`src/rtl/instr_encoder_defs.sv`:
```
// Shared instruction-ID width and internal ID codes used by the encoder and its users.
`ifndef INSTR_ENCODER_DEFS_SV
`define INSTR_ENCODER_DEFS_SV

`define INST_ID_LEN 6

`define NONE_ID  6'd0
`define LUI_ID   6'd1
`define AUIPC_ID 6'd2
`define ADDI_ID  6'd3
`define SLTI_ID  6'd4
`define SLTIU_ID 6'd5
`define XORI_ID  6'd6
`define ORI_ID   6'd7
`define ANDI_ID  6'd8
`define SLLI_ID  6'd9
`define SRLI_ID  6'd10
`define SRAI_ID  6'd11
`define ADD_ID   6'd12
`define SUB_ID   6'd13
`define SLL_ID   6'd14
`define SLT_ID   6'd15
`define SLTU_ID  6'd16
`define XOR_ID   6'd17
`define SRL_ID   6'd18
`define SRA_ID   6'd19
`define OR_ID    6'd20
`define AND_ID   6'd21
`define LB_ID    6'd22
`define LH_ID    6'd23
`define LW_ID    6'd24
`define LBU_ID   6'd25
`define LHU_ID   6'd26
`define SB_ID    6'd27
`define SH_ID    6'd28
`define SW_ID    6'd29

`endif

```
`src/rtl/instr_encoder_if.sv`:
```
// Request/response bundle of the instruction encoder; slave = encoder, master = requester/consumer.
`ifndef INSTR_ENCODER_DEFS_SV
`include "instr_encoder_defs.sv"
`endif

interface instr_encoder_if;
  logic                    in_valid_i;
  logic                    in_ready_o;
  logic [`INST_ID_LEN-1:0] instr_id_i;
  logic [4:0]              rd_i;
  logic [4:0]              rs1_i;
  logic [4:0]              rs2_i;
  logic [31:0]             imm_i;
  logic                    out_valid_o;
  logic                    out_ready_i;
  logic [31:0]             instr_o;
  logic                    err_o;
  logic [15:0]             err_cnt_o;

  modport slave (
    input  in_valid_i, instr_id_i, rd_i, rs1_i, rs2_i, imm_i, out_ready_i,
    output in_ready_o, out_valid_o, instr_o, err_o, err_cnt_o
  );

  modport master (
    output in_valid_i, instr_id_i, rd_i, rs1_i, rs2_i, imm_i, out_ready_i,
    input  in_ready_o, out_valid_o, instr_o, err_o, err_cnt_o
  );
endinterface

```
`src/rtl/instr_encoder.sv`:
```
// Pipelined RV32I instruction encoder feeding a 2-entry output FIFO.
// Define INSTR_ENC_ERR_CNT_EN to enable the saturating illegal-ID counter on err_cnt_o.
`ifndef INSTR_ENCODER_DEFS_SV
`include "instr_encoder_defs.sv"
`endif

module instr_encoder (
  input  logic           clk_i,
  input  logic           rst_i,
  instr_encoder_if.slave enc
);

  typedef enum logic [6:0] {
    OPC_OP_IMM = 7'b0010011,
    OPC_OP     = 7'b0110011,
    OPC_LUI    = 7'b0110111,
    OPC_AUIPC  = 7'b0010111,
    OPC_LOAD   = 7'b0000011,
    OPC_STORE  = 7'b0100011
  } opcode_e;

  typedef enum logic [2:0] {
    FMT_I,
    FMT_SH,
    FMT_R,
    FMT_U,
    FMT_S
  } fmt_e;

  opcode_e     opc;
  fmt_e        fmt;
  logic [2:0]  f3;
  logic [6:0]  f7;
  logic        legal;
  logic [31:0] word;

  logic        accept, push, pop;
  logic [31:0] mem_q [2];
  logic [31:0] mem_d [2];
  logic        wr_ptr_q, wr_ptr_d;
  logic        rd_ptr_q, rd_ptr_d;
  logic [1:0]  count_q, count_d;
  logic        out_valid_q, out_valid_d;
  logic [31:0] instr_q, instr_d;
  logic        err_q, err_d;

  always_comb begin
    legal = 1'b1;
    opc   = OPC_OP_IMM;
    fmt   = FMT_I;
    f3    = 3'd0;
    f7    = 7'd0;
    case (enc.instr_id_i)
      `ADDI_ID:  f3 = 3'd0;
      `SLTI_ID:  f3 = 3'd2;
      `SLTIU_ID: f3 = 3'd3;
      `XORI_ID:  f3 = 3'd4;
      `ORI_ID:   f3 = 3'd6;
      `ANDI_ID:  f3 = 3'd7;
      `SLLI_ID:  begin fmt = FMT_SH; f3 = 3'd1; end
      `SRLI_ID:  begin fmt = FMT_SH; f3 = 3'd5; end
      `SRAI_ID:  begin fmt = FMT_SH; f3 = 3'd5; f7 = 7'b0100000; end
      `ADD_ID:   begin opc = OPC_OP; fmt = FMT_R; f3 = 3'd0; end
      `SUB_ID:   begin opc = OPC_OP; fmt = FMT_R; f3 = 3'd0; f7 = 7'b0100000; end
      `SLL_ID:   begin opc = OPC_OP; fmt = FMT_R; f3 = 3'd1; end
      `SLT_ID:   begin opc = OPC_OP; fmt = FMT_R; f3 = 3'd2; end
      `SLTU_ID:  begin opc = OPC_OP; fmt = FMT_R; f3 = 3'd3; end
      `XOR_ID:   begin opc = OPC_OP; fmt = FMT_R; f3 = 3'd4; end
      `SRL_ID:   begin opc = OPC_OP; fmt = FMT_R; f3 = 3'd5; end
      `SRA_ID:   begin opc = OPC_OP; fmt = FMT_R; f3 = 3'd5; f7 = 7'b0100000; end
      `OR_ID:    begin opc = OPC_OP; fmt = FMT_R; f3 = 3'd6; end
      `AND_ID:   begin opc = OPC_OP; fmt = FMT_R; f3 = 3'd7; end
      `LUI_ID:   begin opc = OPC_LUI;   fmt = FMT_U; end
      `AUIPC_ID: begin opc = OPC_AUIPC; fmt = FMT_U; end
      `LB_ID:    begin opc = OPC_LOAD; f3 = 3'd0; end
      `LH_ID:    begin opc = OPC_LOAD; f3 = 3'd1; end
      `LW_ID:    begin opc = OPC_LOAD; f3 = 3'd2; end
      `LBU_ID:   begin opc = OPC_LOAD; f3 = 3'd4; end
      `LHU_ID:   begin opc = OPC_LOAD; f3 = 3'd5; end
      `SB_ID:    begin opc = OPC_STORE; fmt = FMT_S; f3 = 3'd0; end
      `SH_ID:    begin opc = OPC_STORE; fmt = FMT_S; f3 = 3'd1; end
      `SW_ID:    begin opc = OPC_STORE; fmt = FMT_S; f3 = 3'd2; end
      default:   legal = 1'b0;
    endcase
  end

  always_comb begin
    word = '0;
    case (fmt)
      FMT_I:   word = {enc.imm_i[11:0], enc.rs1_i, f3, enc.rd_i, opc};
      FMT_SH:  word = {f7, enc.imm_i[4:0], enc.rs1_i, f3, enc.rd_i, opc};
      FMT_R:   word = {f7, enc.rs2_i, enc.rs1_i, f3, enc.rd_i, opc};
      FMT_U:   word = {enc.imm_i[31:12], enc.rd_i, opc};
      FMT_S:   word = {enc.imm_i[11:5], enc.rs2_i, enc.rs1_i, f3, enc.imm_i[4:0], opc};
      default: word = '0;
    endcase
  end

  // Ready comes from the registered count only, so a full FIFO freed by a pop reopens a cycle later.
  assign enc.in_ready_o = ~count_q[1];
  assign accept         = enc.in_valid_i & enc.in_ready_o;
  assign push           = accept & legal;
  assign pop            = out_valid_q & enc.out_ready_i;

  always_comb begin
    mem_d    = mem_q;
    wr_ptr_d = wr_ptr_q ^ push;
    rd_ptr_d = rd_ptr_q ^ pop;
    count_d  = count_q;
    if (push) begin
      mem_d[wr_ptr_q] = word;
    end
    case ({push, pop})
      2'b10:   count_d = count_q + 2'd1;
      2'b01:   count_d = count_q - 2'd1;
      default: count_d = count_q;
    endcase
    out_valid_d = (count_d != 2'd0);
    // Head register is loaded from the post-update FIFO so instr_o is a flop, not a mux of entries.
    instr_d     = out_valid_d ? mem_d[rd_ptr_d] : instr_q;
    err_d       = accept & ~legal;
  end

  always_ff @(posedge clk_i or posedge rst_i) begin
    if (rst_i) begin
      mem_q       <= '{default: '0};
      wr_ptr_q    <= 1'b0;
      rd_ptr_q    <= 1'b0;
      count_q     <= '0;
      out_valid_q <= 1'b0;
      instr_q     <= '0;
      err_q       <= 1'b0;
    end else begin
      mem_q       <= mem_d;
      wr_ptr_q    <= wr_ptr_d;
      rd_ptr_q    <= rd_ptr_d;
      count_q     <= count_d;
      out_valid_q <= out_valid_d;
      instr_q     <= instr_d;
      err_q       <= err_d;
    end
  end

  assign enc.out_valid_o = out_valid_q;
  assign enc.instr_o     = instr_q;
  assign enc.err_o       = err_q;

`ifdef INSTR_ENC_ERR_CNT_EN
  logic [15:0] err_cnt_q, err_cnt_d;

  always_comb begin
    err_cnt_d = err_cnt_q;
    if (accept && !legal && err_cnt_q != '1) begin
      err_cnt_d = err_cnt_q + 16'd1;
    end
  end

  always_ff @(posedge clk_i or posedge rst_i) begin
    if (rst_i) begin
      err_cnt_q <= '0;
    end else begin
      err_cnt_q <= err_cnt_d;
    end
  end

  assign enc.err_cnt_o = err_cnt_q;
`else
  assign enc.err_cnt_o = '0;
`endif

endmodule
```
`src/flat_wrapper.sv`:
```
// flat-port wrapper written by rule: the top's interface ports become plain ports
module instr_encoder_flat 
  (clk_i, rst_i, enc_in_valid_i, enc_instr_id_i, enc_rd_i, enc_rs1_i, enc_rs2_i, enc_imm_i, enc_out_ready_i, enc_in_ready_o, enc_out_valid_o, enc_instr_o, enc_err_o, enc_err_cnt_o);
  instr_encoder_if enc_i ();
  input  logic clk_i;
  input  logic rst_i;
  input wire logic [$bits(enc_i.in_valid_i)-1:0] enc_in_valid_i;
  input wire logic [$bits(enc_i.instr_id_i)-1:0] enc_instr_id_i;
  input wire logic [$bits(enc_i.rd_i)-1:0] enc_rd_i;
  input wire logic [$bits(enc_i.rs1_i)-1:0] enc_rs1_i;
  input wire logic [$bits(enc_i.rs2_i)-1:0] enc_rs2_i;
  input wire logic [$bits(enc_i.imm_i)-1:0] enc_imm_i;
  input wire logic [$bits(enc_i.out_ready_i)-1:0] enc_out_ready_i;
  output wire logic [$bits(enc_i.in_ready_o)-1:0] enc_in_ready_o;
  output wire logic [$bits(enc_i.out_valid_o)-1:0] enc_out_valid_o;
  output wire logic [$bits(enc_i.instr_o)-1:0] enc_instr_o;
  output wire logic [$bits(enc_i.err_o)-1:0] enc_err_o;
  output wire logic [$bits(enc_i.err_cnt_o)-1:0] enc_err_cnt_o;
  assign enc_i.in_valid_i = enc_in_valid_i;
  assign enc_i.instr_id_i = enc_instr_id_i;
  assign enc_i.rd_i = enc_rd_i;
  assign enc_i.rs1_i = enc_rs1_i;
  assign enc_i.rs2_i = enc_rs2_i;
  assign enc_i.imm_i = enc_imm_i;
  assign enc_i.out_ready_i = enc_out_ready_i;
  assign enc_in_ready_o = enc_i.in_ready_o;
  assign enc_out_valid_o = enc_i.out_valid_o;
  assign enc_instr_o = enc_i.instr_o;
  assign enc_err_o = enc_i.err_o;
  assign enc_err_cnt_o = enc_i.err_cnt_o;
  instr_encoder u_core (.clk_i(clk_i), .rst_i(rst_i), .enc(enc_i));
endmodule
```
`config.mk`:
```
export PLATFORM = asap7
export DESIGN_NAME = instr_encoder_flat
export DESIGN_NICKNAME = d
export VERILOG_FILES = /design/src/rtl/instr_encoder_if.sv /design/src/rtl/instr_encoder.sv /design/src/flat_wrapper.sv
export VERILOG_INCLUDE_DIRS = /design/src /design/src/rtl
export SDC_FILE = /design/constraint.sdc
export NUM_CORES = 1
export LEC_CHECK = 0
export ABC_CLOCK_PERIOD_IN_PS = 595
export BUFFER_PORTS_ARGS = -buffer_cell BUFx4_ASAP7_75t_R
export CAP_MARGIN = 40
export CORE_ASPECT_RATIO = 1.75
export CORE_MARGIN = 1
export CORE_UTILIZATION = 30
export CORNER = WC
export CTS_CLUSTER_SIZE = 8
export DETAILED_ROUTE_END_ITERATION = 12
export SYNTH_ARGS = -nofsm -noshare
export SYNTH_HDL_FRONTEND = slang
export SYNTH_SLANG_ARGS = --single-unit
```
`constraint.sdc`:
```
# times in ps, capacitances in fF
create_clock -name clk_i -period 595 [get_ports clk_i]
set_input_delay 119 -clock clk_i [delete_from_list [all_inputs] [get_ports clk_i]]
set_output_delay 119 -clock clk_i [all_outputs]
set_load 3 [all_outputs]
```
`asap7_excerpts/config.mk`:
```
# Excerpt of asap7/config.mk
# A value set with ?= is a default, which the design's own settings replace.
export DONT_USE_CELLS          = *x1p*_ASAP7* *xp*_ASAP7*
export DONT_USE_CELLS          += SDF* ICG*
export IO_PLACER_H             ?= M4
export IO_PLACER_V             ?= M5
export PLACE_DENSITY ?= 0.60
export MIN_ROUTING_LAYER       ?= M2
export MIN_CLK_ROUTING_LAYER   ?= M4
export MAX_ROUTING_LAYER       ?= M7
```
`asap7_excerpts/tech.lef`:
```
# Excerpt of asap7/lef/asap7_tech_1x_201209.lef
LAYER M2
  TYPE ROUTING ;
  DIRECTION HORIZONTAL ;
  WIDTH 0.018 ;
  PITCH 0.045 0.036 ;
END M2
LAYER M3
  TYPE ROUTING ;
  DIRECTION VERTICAL ;
  PITCH 0.036 ;
  WIDTH 0.018 ;
END M3
LAYER M4
  TYPE ROUTING ;
  DIRECTION HORIZONTAL ;
  PITCH 0.048 ;
  WIDTH 0.024 ;
END M4
LAYER M5
  TYPE ROUTING ;
  DIRECTION VERTICAL ;
  PITCH 0.048 ;
  WIDTH 0.024 ;
END M5
LAYER M6
  TYPE ROUTING ;
  DIRECTION HORIZONTAL ;
  PITCH 0.064 ;
  WIDTH 0.032 ;
END M6
LAYER M7
  TYPE ROUTING ;
  DIRECTION VERTICAL ;
  PITCH 0.064 ;
  WIDTH 0.032 ;
  TYPE ROUTING ;
  DIRECTION VERTICAL ;
END M7
# Excerpt of asap7/lef/asap7sc7p5t_28_R_1x_220121a.lef
SITE asap7sc7p5t
  CLASS CORE ;
  SIZE 0.054 BY 0.270 ;
END asap7sc7p5t
```
`asap7_excerpts/setRC.tcl`:
```
# Excerpt of asap7/setRC.tcl
# Resistance in kohm and capacitance in fF, per um of wire. Final timing uses extracted values instead.
set_layer_rc -layer M2 -resistance 4.62311E-02 -capacitance 1.84542E-01
set_layer_rc -layer M3 -resistance 3.63251E-02 -capacitance 1.53955E-01
set_layer_rc -layer M4 -resistance 2.03083E-02 -capacitance 1.89434E-01
set_layer_rc -layer M5 -resistance 1.93005E-02 -capacitance 1.71593E-01
set_layer_rc -layer M6 -resistance 1.18619E-02 -capacitance 1.76146E-01
set_layer_rc -layer M7 -resistance 1.25311E-02 -capacitance 1.47030E-01
set_wire_rc -signal -resistance 3.23151E-02 -capacitance 1.73323E-01
set_wire_rc -clock -resistance 5.13971E-02 -capacitance 1.44549E-01
```
`asap7_excerpts/cells.lib`:
```
/* Parts of the Liberty data used for synthesis and timing (excerpt, values as in the source). It
   holds, for a selection of cell families, the type with the most total area after synthesis of the
   first run. Some cells of the worst setup path after layout of the first run are included. Delay
   tables are given for some arcs of that path, cut to the rows and columns near its slews and
   loads. Where several tables fit an arc's edges, the slowest sets its delay; tables that set no
   delay on this path are left out. Units and nominal conditions, the same in each file, are given
   once. Everything else is left out. */
/* asap7/lib/NLDM/asap7sc7p5t_AO_RVT_SS_nldm_211120.lib.gz */
library (asap7sc7p5t_AO_RVT_SS_nldm_211120) {
  delay_model : table_lookup;
  capacitive_load_unit (1,ff);
  leakage_power_unit : "1pW";
  time_unit : "1ps";
  voltage_unit : "1V";
  nom_temperature : 100;
  nom_voltage : 0.63;
  operating_conditions (PVT_0P63V_100C) {
    process : 1;
    temperature : 100;
    voltage : 0.63;
  }
  cell (AO21x1_ASAP7_75t_R) {
    area : 0.08748;
    leakage_power () {
      value : 1595.57;
    }
    pin (Y) {
      direction : output;
      function : "(A1 * A2) + (B)";
    }
    pin (A1) {
      direction : input;
      capacitance : 0.514506;
    }
    pin (A2) {
      direction : input;
      capacitance : 0.528252;
    }
    pin (B) {
      direction : input;
      capacitance : 0.529141;
    }
  }
}
/* asap7/lib/NLDM/asap7sc7p5t_INVBUF_RVT_SS_nldm_220122.lib.gz */
library (asap7sc7p5t_INVBUF_RVT_SS_nldm_211120) {
  lu_table_template (delay_template_7x7_x1) {
    variable_1 : input_net_transition;
    variable_2 : total_output_net_capacitance;
  }
  cell (BUFx2_ASAP7_75t_R) {
    area : 0.0729;
    pin (Y) {
      direction : output;
      function : "A";
      timing () {
        related_pin : "A";
        timing_sense : positive_unate;
        timing_type : combinational;
        cell_fall (delay_template_7x7_x1) {
          index_1 ("40, 80");
          index_2 ("1.44, 2.88, 5.76");
          values ( \
            "39.9892, 44.6455, 52.5143", \
            "51.0861, 56.051, 64.2226" \
          );
        }
      }
    }
    pin (A) {
      direction : input;
      capacitance : 0.5065;
    }
  }
}
/* asap7/lib/NLDM/asap7sc7p5t_OA_RVT_SS_nldm_211120.lib.gz */
library (asap7sc7p5t_OA_RVT_SS_nldm_211120) {
  lu_table_template (delay_template_7x7_x1) {
    variable_1 : input_net_transition;
    variable_2 : total_output_net_capacitance;
  }
  cell (OA211x2_ASAP7_75t_R) {
    area : 0.11664;
    leakage_power () {
      value : 2244.72;
    }
    pin (Y) {
      direction : output;
      function : "(A1 * B * C) + (A2 * B * C)";
    }
    pin (A1) {
      direction : input;
      capacitance : 0.452518;
    }
    pin (A2) {
      direction : input;
      capacitance : 0.481403;
    }
    pin (B) {
      direction : input;
      capacitance : 0.364942;
    }
    pin (C) {
      direction : input;
      capacitance : 0.375156;
    }
  }
  cell (OAI21x1_ASAP7_75t_R) {
    area : 0.11664;
    pin (Y) {
      direction : output;
      function : "(!A1 * !A2) + (!B)";
      timing () {
        related_pin : "B";
        timing_sense : negative_unate;
        timing_type : combinational;
        when : "(!A1 * A2)";
        cell_rise (delay_template_7x7_x1) {
          index_1 ("20, 40");
          index_2 ("0.72, 1.44");
          values ( \
            "13.127, 16.0985", \
            "17.3281, 21.4782" \
          );
        }
      }
    }
    pin (A1) {
      direction : input;
      capacitance : 1.02824;
    }
    pin (A2) {
      direction : input;
      capacitance : 0.874367;
    }
    pin (B) {
      direction : input;
      capacitance : 1.16756;
    }
  }
}
/* asap7/lib/NLDM/asap7sc7p5t_SEQ_RVT_SS_nldm_220123.lib */
library (asap7sc7p5t_SEQ_RVT_SS_nldm_220123) {
  cell (DFFASRHQNx1_ASAP7_75t_R) {
    area : 0.37908;
    leakage_power () {
      value : 4004.39;
    }
    pin (QN) {
      direction : output;
      function : "IQN";
    }
    pin (CLK) {
      direction : input;
      capacitance : 0.433982;
    }
    pin (D) {
      direction : input;
      capacitance : 0.527811;
    }
    pin (RESETN) {
      direction : input;
      capacitance : 0.704025;
    }
    pin (SETN) {
      direction : input;
      capacitance : 1.02641;
    }
    ff (IQN,IQNN) {
      clear : "!SETN";
      clocked_on : "CLK";
      next_state : "!D";
      preset : "!RESETN";
    }
  }
}
/* asap7/lib/NLDM/asap7sc7p5t_SIMPLE_RVT_SS_nldm_211120.lib.gz */
library (asap7sc7p5t_SIMPLE_RVT_SS_nldm_211120) {
  lu_table_template (delay_template_7x7_x1) {
    variable_1 : input_net_transition;
    variable_2 : total_output_net_capacitance;
  }
  cell (AND3x1_ASAP7_75t_R) {
    area : 0.08748;
    pin (Y) {
      direction : output;
      function : "(A * B * C)";
      timing () {
        related_pin : "C";
        timing_sense : positive_unate;
        timing_type : combinational;
        cell_fall (delay_template_7x7_x1) {
          index_1 ("20, 40");
          index_2 ("0.72, 1.44, 2.88");
          values ( \
            "27.5578, 31.6213, 39.0076", \
            "34.0864, 38.1808, 45.5834" \
          );
        }
      }
    }
    pin (A) {
      direction : input;
      capacitance : 0.548668;
    }
    pin (B) {
      direction : input;
      capacitance : 0.511133;
    }
    pin (C) {
      direction : input;
      capacitance : 0.510343;
    }
  }
  cell (NAND2x1_ASAP7_75t_R) {
    area : 0.08748;
    pin (Y) {
      direction : output;
      function : "(!A) + (!B)";
      timing () {
        related_pin : "A";
        timing_sense : negative_unate;
        timing_type : combinational;
        cell_fall (delay_template_7x7_x1) {
          index_1 ("40, 80");
          index_2 ("2.88, 5.76, 11.52");
          values ( \
            "29.7093, 42.6, 67.7948", \
            "37.6811, 52.6073, 78.271" \
          );
        }
      }
    }
    pin (A) {
      direction : input;
      capacitance : 0.924899;
    }
    pin (B) {
      direction : input;
      capacitance : 0.924444;
    }
  }
  cell (XNOR2x2_ASAP7_75t_R) {
    area : 0.16038;
    pin (Y) {
      direction : output;
      function : "(A * B) + (!A * !B)";
      timing () {
        related_pin : "B";
        timing_sense : negative_unate;
        timing_type : combinational;
        when : "!A";
        cell_rise (delay_template_7x7_x1) {
          index_1 ("40, 80, 160");
          index_2 ("2.88, 5.76, 11.52, 23.04");
          values ( \
            "57.6436, 67.4198, 85.9809, 122.959", \
            "65.4359, 75.0696, 93.732, 130.708", \
            "75.972, 85.6014, 104.289, 141.233" \
          );
        }
      }
    }
    pin (A) {
      direction : input;
      capacitance : 0.902191;
    }
    pin (B) {
      direction : input;
      capacitance : 0.858791;
    }
  }
}
```
## Use of the excerpt's cells after synthesis of the first run

Instances and area:

| library cell | number | total area (µm²) |
|---|---|---|
| DFFASRHQNx1 | 102 | 38.666 |
| OA211x2 | 51 | 5.949 |
| AO21x1 | 53 | 4.636 |
| NAND2x1 | 49 | 4.287 |
| BUFx2 | 45 | 3.280 |
| AND3x1 | 19 | 1.662 |
| XNOR2x2 | 7 | 1.123 |
| OAI21x1 | 6 | 0.700 |
| other types (35) | 270 | 29.524 |
| all cells | 602 | 89.827 |

## Cell delays on the worst setup path of the routed design of the first run

Extracted parasitics: loads include the wires, and delays are computed at the effective capacitance, not at the whole load.

- Kind: register to register
- Launch clock arrival: 79.2 ps

Arcs:

| library cell | timing arc | edges | input wire delay (ps) | input transition (ps) | fanout | load (fF) | cell delay (ps) |
|---|---|---|---|---|---|---|---|
| DFFASRHQNx1 | CLK->QN | rise->fall | 0.0 | 27.6 | 2 | 2.59 | 108.9 |
| INVx1 | A->Y | fall->rise | 0.6 | 57.9 | 5 | 4.18 | 51.2 |
| NAND2x1 | A->Y | rise->fall | 0.5 | 72.7 | 3 | 3.00 | 36.7 |
| XNOR2x2 | B->Y | fall->rise | 0.4 | 41.1 | 11 | 8.00 | 74.0 |
| INVx2 | A->Y | rise->fall | 1.7 | 68.0 | 16 | 11.53 | 54.2 |
| BUFx2 | A->Y | fall->fall | 3.8 | 73.4 | 7 | 5.22 | 60.3 |
| AND3x1 | C->Y | fall->fall | 0.7 | 36.4 | 1 | 0.56 | 32.0 |
| OR3x2 | B->Y | fall->fall | 0.0 | 13.2 | 1 | 1.24 | 54.0 |
| OAI21x1 | B->Y | fall->rise | 0.1 | 22.1 | 1 | 0.79 | 13.8 |

- Arrival time: 572.3 ps
- Data required time: 641.3 ps
- Path slack: 69.1 ps

==> results of run 1 <==
-- flip-flops by register name (all words and copies together) (netlist names) --
signal	count
u_core.wr_ptr_q	1
u_core.enc.instr_o	32
u_core.rd_ptr_q	1
u_core.enc.out_valid_o	1
u_core.mem_q	64
u_core.enc.err_o	1
u_core.count_q	2
-- area by class of cell --
| cell class | count | area, um^2 | area share (%) |
|---|---|---|---|
| clock buffers | 15 | 2.58 | 2.37 |
| clock inverters | 1 | 0.0875 | 0.0804 |
| inverters | 47 | 2.13 | 1.96 |
| multi-input cells | 387 | 43.4 | 39.9 |
| flip-flops and latches | 102 | 38.7 | 35.5 |
| well taps | 168 | 4.90 | 4.50 |
| tie cells | 118 | 5.16 | 4.75 |
| repair buffers | 120 | 11.8 | 10.9 |
-- worst min path at each step --
stage	cells past startpoint	slack, ps	endpoint	startpoint
global route	1	83	u_core.mem_q[0]	u_core.mem_q[0]
floorplan	1	77	u_core.mem_q[0]	u_core.mem_q[0]
finish	1	79	u_core.mem_q[0]	u_core.mem_q[0]
CTS	1	79	u_core.mem_q[0]	u_core.mem_q[0]
global placement	1	79	u_core.mem_q[0]	u_core.mem_q[0]
detailed placement	1	79	u_core.mem_q[0]	u_core.mem_q[0]
-- cells in the mapped netlist (all sizes together), types with 2 or more instances --
cell type | count | area [um^2]
AND5 | 3 | 0.350
AOI211 | 2 | 0.350
AO211 | 3 | 0.700
OAI22 | 2 | 0.292
AO32 | 2 | 0.233
AO22 | 6 | 0.787
AO21 | 56 | 4.94
OR3 | 12 | 1.06
OA211 | 51 | 5.95
OR4 | 6 | 0.612
AOI221 | 5 | 1.02
BUF | 64 | 5.61
XOR2 | 2 | 0.321
INV | 47 | 2.07
OAI21 | 6 | 0.700
NAND2 | 50 | 4.43
OR2 | 2 | 0.175
XNOR2 | 7 | 1.12
AND2 | 31 | 2.71
AND3 | 19 | 1.66
AOI21 | 26 | 3.03
OA31 | 25 | 5.47
AND4 | 5 | 0.510
DFFASRHQN | 102 | 38.7
NOR2 | 14 | 1.22
OA21 | 45 | 4.59
-- worst max-delay path: cells and delay by family (launching register included) --
kind                   cells  cell delay, ps
AO/OA/AOI/OAI              1              14
XOR/XNOR                   1              74
buffers and inverters      3             166
flip-flops                 1             109
AND/OR/NAND/NOR            3             123
-- through the flow --
| stage | power, mW | worst slack, ps |
|---|---|---|
| 2_1_floorplan | 0.728 | 78.6 |
| 3_3_place_gp | 0.806 | 39.7 |
| 3_5_place_dp | 0.809 | 35.2 |
| 4_1_cts | 0.927 | 72.2 |
| 5_1_grt | 0.956 | 48.0 |
| 6_report | 0.920 | 69.1 |
-- power groups by stage --
stage / clock (mW) / combinational, mW / sequential (mW)
floorplan: 0 / 0.419 / 0.310
detailed placement: 0 / 0.495 / 0.314
global route: 0.125 / 0.518 / 0.313
CTS: 0.120 / 0.497 / 0.310
global placement: 0 / 0.493 / 0.314
finish: 0.118 / 0.493 / 0.310
-- logic make-up (layout without fill, tap and decap cells) --
kind of cell	after synthesis	after routing	share of synthesized area, %
compound gates	233	233	32.0
simple gates	145	145	14.7
buf+inv	111	183	8.55
flops	102	102	43.0
xor+xnor	9	9	1.61
other cells	2	118	0.0974
-- metal layers --
layer	vias to the layer above	part of all wire (%)	GRT usage (%)	routed length, um
M1	2356	-	-	-
M2	3638	35	13.7	725
M3	301	53	14.7	1100
M4	61	7.6	2.08	158
M5	0	4.2	2.40	87
M6	0	0	0	0
M7	-	0	0	0
==> results.md, run 1 <==
* Outcome: finished clean
* Post-route ant nets at 0
* H-tree Lvls at 3
* Setup TNS at 0 ps
* Crit path required time at approximately 640 ps
* Clock latency reported for the late side of the worst-skew pair at just under 80 ps
* Distinct cell type count after synthesis at 43
* Total Nets Final at roughly 840
* Row count at 84
* Vias per Instance at around 6.6
* LEAKAGE at 1020 nW
* Inserted Clock Buffers at 9
* Placed cell area at roughly 110 um^2
* Vias in the first global route at 5838
* Worst setup path startpoint: u_core.enc.out_valid_o
* Startpoint types: flip-flop
* Sequential power share at about a third
* Core ar. at roughly 300 um^2
* Worst Setup EP: u_core.enc.instr_o[0]
* Die Y-Extent at around 25 um
* Setup CP Type: flip-flop to flip-flop
* PD cells at approximately 8500 mW/mm^2
* Worst-Margin Slew at roughly 160 ps
* RSZ-0062 raised after global routing: no
* Synthesis-to-finish area growth at 21.1%
* Drt first pass iters at 4
* Async S/R FF share, synth at 100%
* #FFs+latches synth at ~100
* Starting density of the core at about 30%
* Global route overflow at 0
* Worst Hold Slack at ~80 ps
* Slew Limit Headroom at 51.2%
* WL/cell at between 2 and 2.5 um
* Filler cells at about 1400
* Diode count at 0
* Sw Pwr at ~0.31 mW
* Via count at around 6400
* Proportion of power drawn by the clock network at around an eighth
* Most frequent cells in the layout: DFFASRHQNx1 (102), TIEHIx1 (102), BUFx4 (91)
* Post-synthesis cell area at around 90 um^2
* Root Buffer: BUFx8
* Slowest cell on the critical path: DFFASRHQNx1
* Fin cells at about 960
* Worst Skew at between 4 and 5 ps
* R2r endpoint: u_core.enc.instr_o[0]
* CP Capture Type: flip-flop
* Design area at between 100 and 150 um^2
* Part of the power in combinational logic at between 50% and 60%
* DRC Markers at 0
* Hpwl dp at about 1500 um
* I/O pin cnt at between 100 and 150
* Initial DRC Count at 161
* Fin crit period at 526 ps
* Fmax at 1900 MHz
* Core Util, Final at around 37%
* I/O Buffers at between 90 and 100
* Largest net degree at the start of global routing at 50
* Reg2reg path depth at 8
* Internal power at between 0.6 and 0.7 mW
* Internal reg-to-reg setup slack at 69 ps
* PostCTS Resize Cnt at 0
* Share of layout cells above drive strength 1 at 39.7%
* Clk buf depth at 2
* Routed WL at approximately 2100 um
* Dpl cells at roughly 940
* Final number of hold-violating endpoints at 0
* TritonCTS clock tree: done
* Hold Path Class: flip-flop to flip-flop
* Slew Limit Fails at 0
* Gate count of the mapped netlist at ~600
* All-Layer GR Usage at under 10%
* Maximum fanout along the worst path at 16
* Synthesis Warnings at 1
* # Max-Cap Violations at 0
* Peak supply drop at 2350 uV
* Crit share post-route at between 80 and 90%
* Postcts setup bufs at 0
* Post-CTS Hold Fix Bufs at 0
* Reg2reg start: u_core.enc.out_valid_o
* Die width at approximately 15 um
* Final setup fails at 0
* Crit path largest cell delay at approximately 110 ps
* First-pass GRT wire length at about 3200 um
* Avg Cell Area, Syn at 0.149 um^2
* Arr. time, crit path at between 500 and 600 ps
* Routability congestion estimate at around 0.54
* CTS clk-pin slew, worst paths at roughly 28 ps
* Ys flop type: DFFASRHQNx1
* Seq/Total Area, Yosys at around 43%
* # clock sinks at 102
* Critical path, cell by cell: INVx1 > NAND2x1 > XNOR2x2 > INVx2 > BUFx2 > AND3x1 > OR3x2 > OAI21x1
* Switching part of the total at 33.5%
* Die area at between 300 and 400 um^2
Power figures use the tool's default switching activity.
==> run 2, diff against run 1 <==
--- a/config.mk
+++ b/config.mk
@@ -18,3 +18,4 @@
 export SYNTH_ARGS = -nofsm -noshare
 export SYNTH_HDL_FRONTEND = slang
 export SYNTH_SLANG_ARGS = --single-unit
+export TNS_END_PERCENT = 5
==> constraint.sdc (replaced) <==
# times in ps, capacitances in fF
create_clock -name clk_i -period 595 [get_ports clk_i]
set_input_delay 148.75 -clock clk_i [delete_from_list [all_inputs] [get_ports clk_i]]
set_output_delay 148.75 -clock clk_i [all_outputs]
set_load 3 [all_outputs]
==> run 2 against run 1 <==
  * First-iteration DRC count shrank 26%
  * Wire length grew 2.1%
  * Sequential power is essentially flat
  * Critical path depth is the same
  * Largest cell class unchanged
  * Cell count grew 0.73%
  * Maximum frequency grew 6.1%
==> results.md, run 2 (same netlist as run 1, synthesis figures left out) <==
* Final number of hold-violating endpoints at 0
* Setup CP Type: input port to flip-flop
* Global route overflow at 0
* Arr. time, crit path at around 560 ps
* Most flop-heavy register: u_core.mem_q
* Post-CTS Hold Fix Bufs at 0
* Setup TNS at 0 ps
* Initial DRC Count at around 120
* Hold Path Class: flip-flop to flip-flop
* Slew Limit Headroom at about 55%
* HP Start: u_core.mem_q[0]
* Starting density of the core at 30.4%
* H-tree Lvls at 3
* Outcome: finished clean
* Footprint of the multi-input gates at roughly 43 um^2
* Drt first pass iters at 4
* # Max-Cap Violations at 0
* Row count at 84
* Maximum fanout along the worst path at 10
* PD cells at 8310 mW/mm^2
* Slew Limit Fails at 0
* Core Util, Final at 37.1%
* Share of layout cells above drive strength 1 at between 40 and 50%
* Hpwl dp at 1550 um
* R2r endpoint: u_core.enc.instr_o[18]
* Total Nets Final at 850
* Diode count at 0
* DRC Markers at 0
* Register area at 38.7 um^2
* Most frequent cells in the layout: DFFASRHQNx1 (102), TIEHIx1 (102), BUFx4 (91)
* Peak supply drop at roughly 2300 uV
* Routability congestion estimate at ~0.53
* Via count at 6357
* Root Buffer: BUFx8
* Post-place setup slack at roughly 16 ps
* RSZ-0062 raised after global routing: no
* Internal power at about 0.60 mW
* Setup ws final at between 90 and 100 ps
* Vias in the first global route at 5983
* WL/cell at between 2 and 2.5 um
* Core ar. at between 200 and 300 um^2
* Clk buf depth at 2
* Reg2reg path depth at 6
* LEAKAGE at about 1000 nW
* Fmax at approximately 2000 MHz
* Largest net degree at the start of global routing at 45
* Worst Hold Slack at 79.7 ps
* Die Y-Extent at between 20 and 25 um
* Synthesis-to-finish area growth at 21.8%
* # clock sinks at around 100
* Reg2reg start: u_core.count_q[1]
* Fin crit period at about 500 ps
* I/O pin cnt at approximately 110
* Inserted Clock Buffers at 9
* CP Capture Type: flip-flop
* Startpoint types: input port
* Crit share post-route at approximately 83%
* Worst Skew at 4.47 ps
* TritonCTS clock tree: done
* Crit path required time at 664 ps
* Vias per Instance at 6.59
* Switching part of the total at approximately 34%
* Final setup fails at 0
* Die area at around 380 um^2
* Internal reg-to-reg setup slack at approximately 110 ps
* Clock latency reported for the late side of the worst-skew pair at about 78 ps
* Dpl cells at between 900 and 1000
* First-pass GRT wire length at 3220 um
* Hold EP: u_core.mem_q[0]
* Max reg flops at between 60 and 70
* PostCTS Resize Cnt at 0
* Part of the power in combinational logic at a little over half
* Routed WL at approximately 2100 um
* Postcts setup bufs at 0
* All-Layer GR Usage at between 6 and 7%
* Die width at 15.1 um
* Filler cells at 1467
* Post-route ant nets at 0
* Sw Pwr at ~0.31 mW
* CTS clk-pin slew, worst paths at 27 ps
* Worst-Margin Slew at roughly 140 ps
* Fin cells at between 900 and 1000
* Proportion of power drawn by the clock network at between 10% and 20%
* Cells on Worst Hold Path at 1
* I/O Buffers at approximately 90
* Sequential power share at roughly a third
-- run 2: routing by layer --
| layer | GRT usage (%) | routed length (um) | vias up |
|---|---|---|---|
| M5 | 2.11 | 71 | 0 |
| M2 | 13.6 | 733 | 3622 |
| M3 | 15.9 | 1180 | 302 |
| M1 | - | - | 2371 |
| M4 | 1.38 | 136 | 62 |
| M7 | 0 | 0 | - |
| M6 | 0 | 0 | 0 |
-- run 2: layout make-up --
cell class	count	area share [%]
well taps	168	4.48
clock buffers	12	1.73
clock inverters	3	0.227
tie cells	118	4.72
multi-input cells	387	39.7
flip-flops and latches	102	35.3
repair buffers	128	11.9
inverters	47	1.95
-- run 2: worst max-delay path, stage by stage --
cell,delay [ps]
BUFx4,34
BUFx2,51
NOR2x1,31
AO221x1,47
OR3x1,73
AO222x2,84
OA211x2,55
OA31x2,38
-- run 2: per-stage QoR --
| stage | power, mW | cell area (um^2) |
|---|---|---|
| after detailed placement | 0.815 | 107 |
| after CTS | 0.915 | 109 |
| final | 0.909 | 109 |
| after global routing | 0.944 | 109 |
| after global placement | 0.810 | 107 |
| after floorplan | 0.728 | 94.9 |
-- run 2: worst max-delay path by stage --
| stage | slack [ps] | start | to | cells past startpoint |
|---|---|---|---|---|
| floorplan | 49 | enc_instr_id_i[3] | u_core.enc.instr_o[22] | 8 |
| CTS | 100 | enc_instr_id_i[0] | u_core.enc.instr_o[30] | 8 |
| finish | 99 | enc_instr_id_i[0] | u_core.enc.instr_o[30] | 8 |
| global route | 85 | enc_instr_id_i[0] | u_core.enc.instr_o[30] | 8 |
| global placement | 17 | enc_instr_id_i[0] | u_core.enc.instr_o[30] | 8 |
| detailed placement | 16 | enc_instr_id_i[0] | u_core.enc.instr_o[30] | 8 |
-- run 2: power by group through the flow --
| stage | sequential (mW) | combinational (mW) | clock [mW] |
|---|---|---|---|
| global route | 0.314 | 0.522 | 0.108 |
| detailed placement | 0.314 | 0.501 | 0 |
| floorplan | 0.310 | 0.419 | 0 |
| finish | 0.310 | 0.497 | 0.102 |
| global placement | 0.314 | 0.496 | 0 |
| CTS | 0.310 | 0.502 | 0.103 |
==> run 3, diff against run 2 <==
--- a/config.mk
+++ b/config.mk
@@ -6,7 +6,7 @@
 export SDC_FILE = /design/constraint.sdc
 export NUM_CORES = 1
 export LEC_CHECK = 0
-export ABC_CLOCK_PERIOD_IN_PS = 595
+export ABC_CLOCK_PERIOD_IN_PS = 462
 export BUFFER_PORTS_ARGS = -buffer_cell BUFx4_ASAP7_75t_R
 export CAP_MARGIN = 40
 export CORE_ASPECT_RATIO = 1.75
==> constraint.sdc (replaced) <==
# times in ps, capacitances in fF
create_clock -name clk_i -period 462 [get_ports clk_i]
set_input_delay 115.5 -clock clk_i [delete_from_list [all_inputs] [get_ports clk_i]]
set_output_delay 115.5 -clock clk_i [all_outputs]
set_load 3 [all_outputs]
==> run 3 against run 2 <==
  * Critical path type is now flip-flop to flip-flop
  * Largest cell class unchanged
  * Die area is the same
  * Sequential share of layout area shrank 2.7 points
  * Non-clock buffer count grew 107
  * Highest routed layer unchanged
==> results.md, run 3 (same netlist as run 1, synthesis figures left out) <==
* Outcome: finished clean
* Die area at between 300 and 400 um^2
* Final Total Pwr at 1.26 mW
* Die width at 15.1 um
* R2r endpoint: u_core.enc.instr_o[31]
* Placed cell area at between 100 and 150 um^2
* Slew Limit Headroom at between 50% and 60%
* Setup CP Type: flip-flop to flip-flop
* Fmax at 2200 MHz
* CTS clk-pin slew, worst paths at a little under 30 ps
* Crit path required time at approximately 510 ps
* # Max-Cap Violations at 0
* Vias per Instance at 6.29
* Worst Hold Slack at approximately 73 ps
* Register area at 38.7 um^2
* All-Layer GR Usage at 7.15%
* Via count at 6746
* H-tree Lvls at 3
* Crit path largest cell delay at between 100 and 150 ps
* Critical path, cell by cell: INVx1 > OR4x1 > AO32x2 > NAND2x2 > BUFx3 > OA31x2
* LEAKAGE at ~1200 nW
* Total Nets Final at approximately 960
* Most frequent cells in the layout: BUFx2 (111), DFFASRHQNx1 (102), TIEHIx1 (102)
* RSZ-0062 raised after global routing: no
* TritonCTS clock tree: done
* Largest net degree at the start of global routing at 45
* Design area at 119 um^2
* Fin crit period at about 460 ps
* Clk buf depth at 2
* Routability congestion estimate at 0.544
* Hold Path Class: input port to async pin
* Postcts setup bufs at 0
* Hpwl dp at between 1500 and 2000 um
* DRC Markers at 0
* PostCTS Resize Cnt at 0
* Most flop-heavy register: u_core.mem_q
* CP Capture Type: flip-flop
* WL/cell at ~2.0 um
* I/O pin cnt at about 110
* Internal reg-to-reg setup slack at around 6.5 ps
* Slowest cell on the critical path: DFFASRHQNx1
* Slew Limit Fails at 0
* Worst-Margin Slew at 137 ps
* PD cells at around 11000 mW/mm^2
* Synthesis-to-finish area growth at 32.0%
* Starting density of the core at a little under a third
* Vias in the first global route at 6409
* Filler cells at 1493
* Footprint of the multi-input gates at around 43 um^2
* Worst setup path startpoint: u_core.count_q[1]
* Core ar. at about 300 um^2
* Share of layout cells above drive strength 1 at between 40 and 50%
* Drt first pass iters at 3
* Maximum fanout along the worst path at 9
* Commonest non-fill, non-tap cell in the layout: BUFx2
* Global route overflow at 0
* Post-CTS Hold Fix Bufs at 0
* First-pass GRT wire length at between 3000 and 4000 um
* # clock sinks at just over 100
* Reg2reg path depth at 6
* Initial DRC Count at 190
* Root Buffer: BUFx8
* Max reg flops at 64
* Post-route ant nets at 0
* Crit share post-route at a little over nine tenths
* Reg2reg start: u_core.count_q[1]
* I/O Buffers at between 90 and 100
* Final number of hold-violating endpoints at 0
* Final setup fails at 0
* Clock latency reported for the late side of the worst-skew pair at between 80 and 90 ps
* Die Y-Extent at around 25 um
* Peak supply drop at 3110 uV
* Diode count at 0
* Startpoint types: flip-flop
* Worst Setup EP: u_core.enc.instr_o[31]
* Routed WL at ~2200 um
* Row count at 84
* Inserted Clock Buffers at 9
* Worst Skew at a little over 5 ps
* Arr. time, crit path at 507 ps
[run 3: worst max-delay path, delay by kind of cell (launching register included)]
kind            cells  cell delay, ps
flops               1             128
compound gates      2             119
simple gates        2              93
buf+inv             2              81
[run 3: area by class of cell]
| type | count | area share [%] |
|---|---|---|
| Inverter | 47 | 1.80 |
| Tap cell | 168 | 4.13 |
| Clock inverter | 4 | 0.529 |
| Multi-Input combinational cell | 387 | 36.6 |
| Timing Repair Buffer | 235 | 18.2 |
| Clock buffer | 12 | 1.82 |
| Sequential cell | 102 | 32.6 |
| Tie cell | 118 | 4.35 |
[run 3: routing by layer]
| metal | vias to the layer above | global-route usage [%] | wire length [um] |
|---|---|---|---|
| M4 | 69 | 1.61 | 135 |
| M2 | 3808 | 14.3 | 762 |
| M5 | 0 | 2.42 | 82 |
| M3 | 283 | 16.1 | 1200 |
| M7 | - | 0 | 0 |
| M1 | 2586 | - | - |
| M6 | 0 | 0 | 0 |
[run 3: through the flow]
stage               utilization [%]  TNS (ps)  cells  setup WS [ps]
global placement               39.2     -3572   1057          -62.2
floorplan                         -     -2953    718          -50.9
global route                   40.2         0   1073          0.919
finish                         40.2         0   1073           6.53
detailed placement             39.2     -3930   1057          -66.7
CTS                            40.2         0   1073           8.67
[run 3: power by group]
part	internal (mW)	total [mW]	switching [mW]
logic	0.402	0.710	0.307
registers	0.356	0.398	0.0413
clock network	0.0763	0.150	0.0740
total	0.835	1.26	0.422
[run 3: how the worst min path moves through the flow]
stage                          startpoint                      to  slack [ps]  cells after the start
after floorplan           u_core.mem_q[0]         u_core.mem_q[0]          77                      1
after detailed placement  u_core.mem_q[1]         u_core.mem_q[1]          80                      1
after global routing                rst_i  u_core.enc.instr_o[26]          75                      2
final                               rst_i  u_core.enc.instr_o[26]          73                      2
after CTS                           rst_i  u_core.enc.instr_o[26]          73                      2
after global placement    u_core.mem_q[1]         u_core.mem_q[1]          79                      1
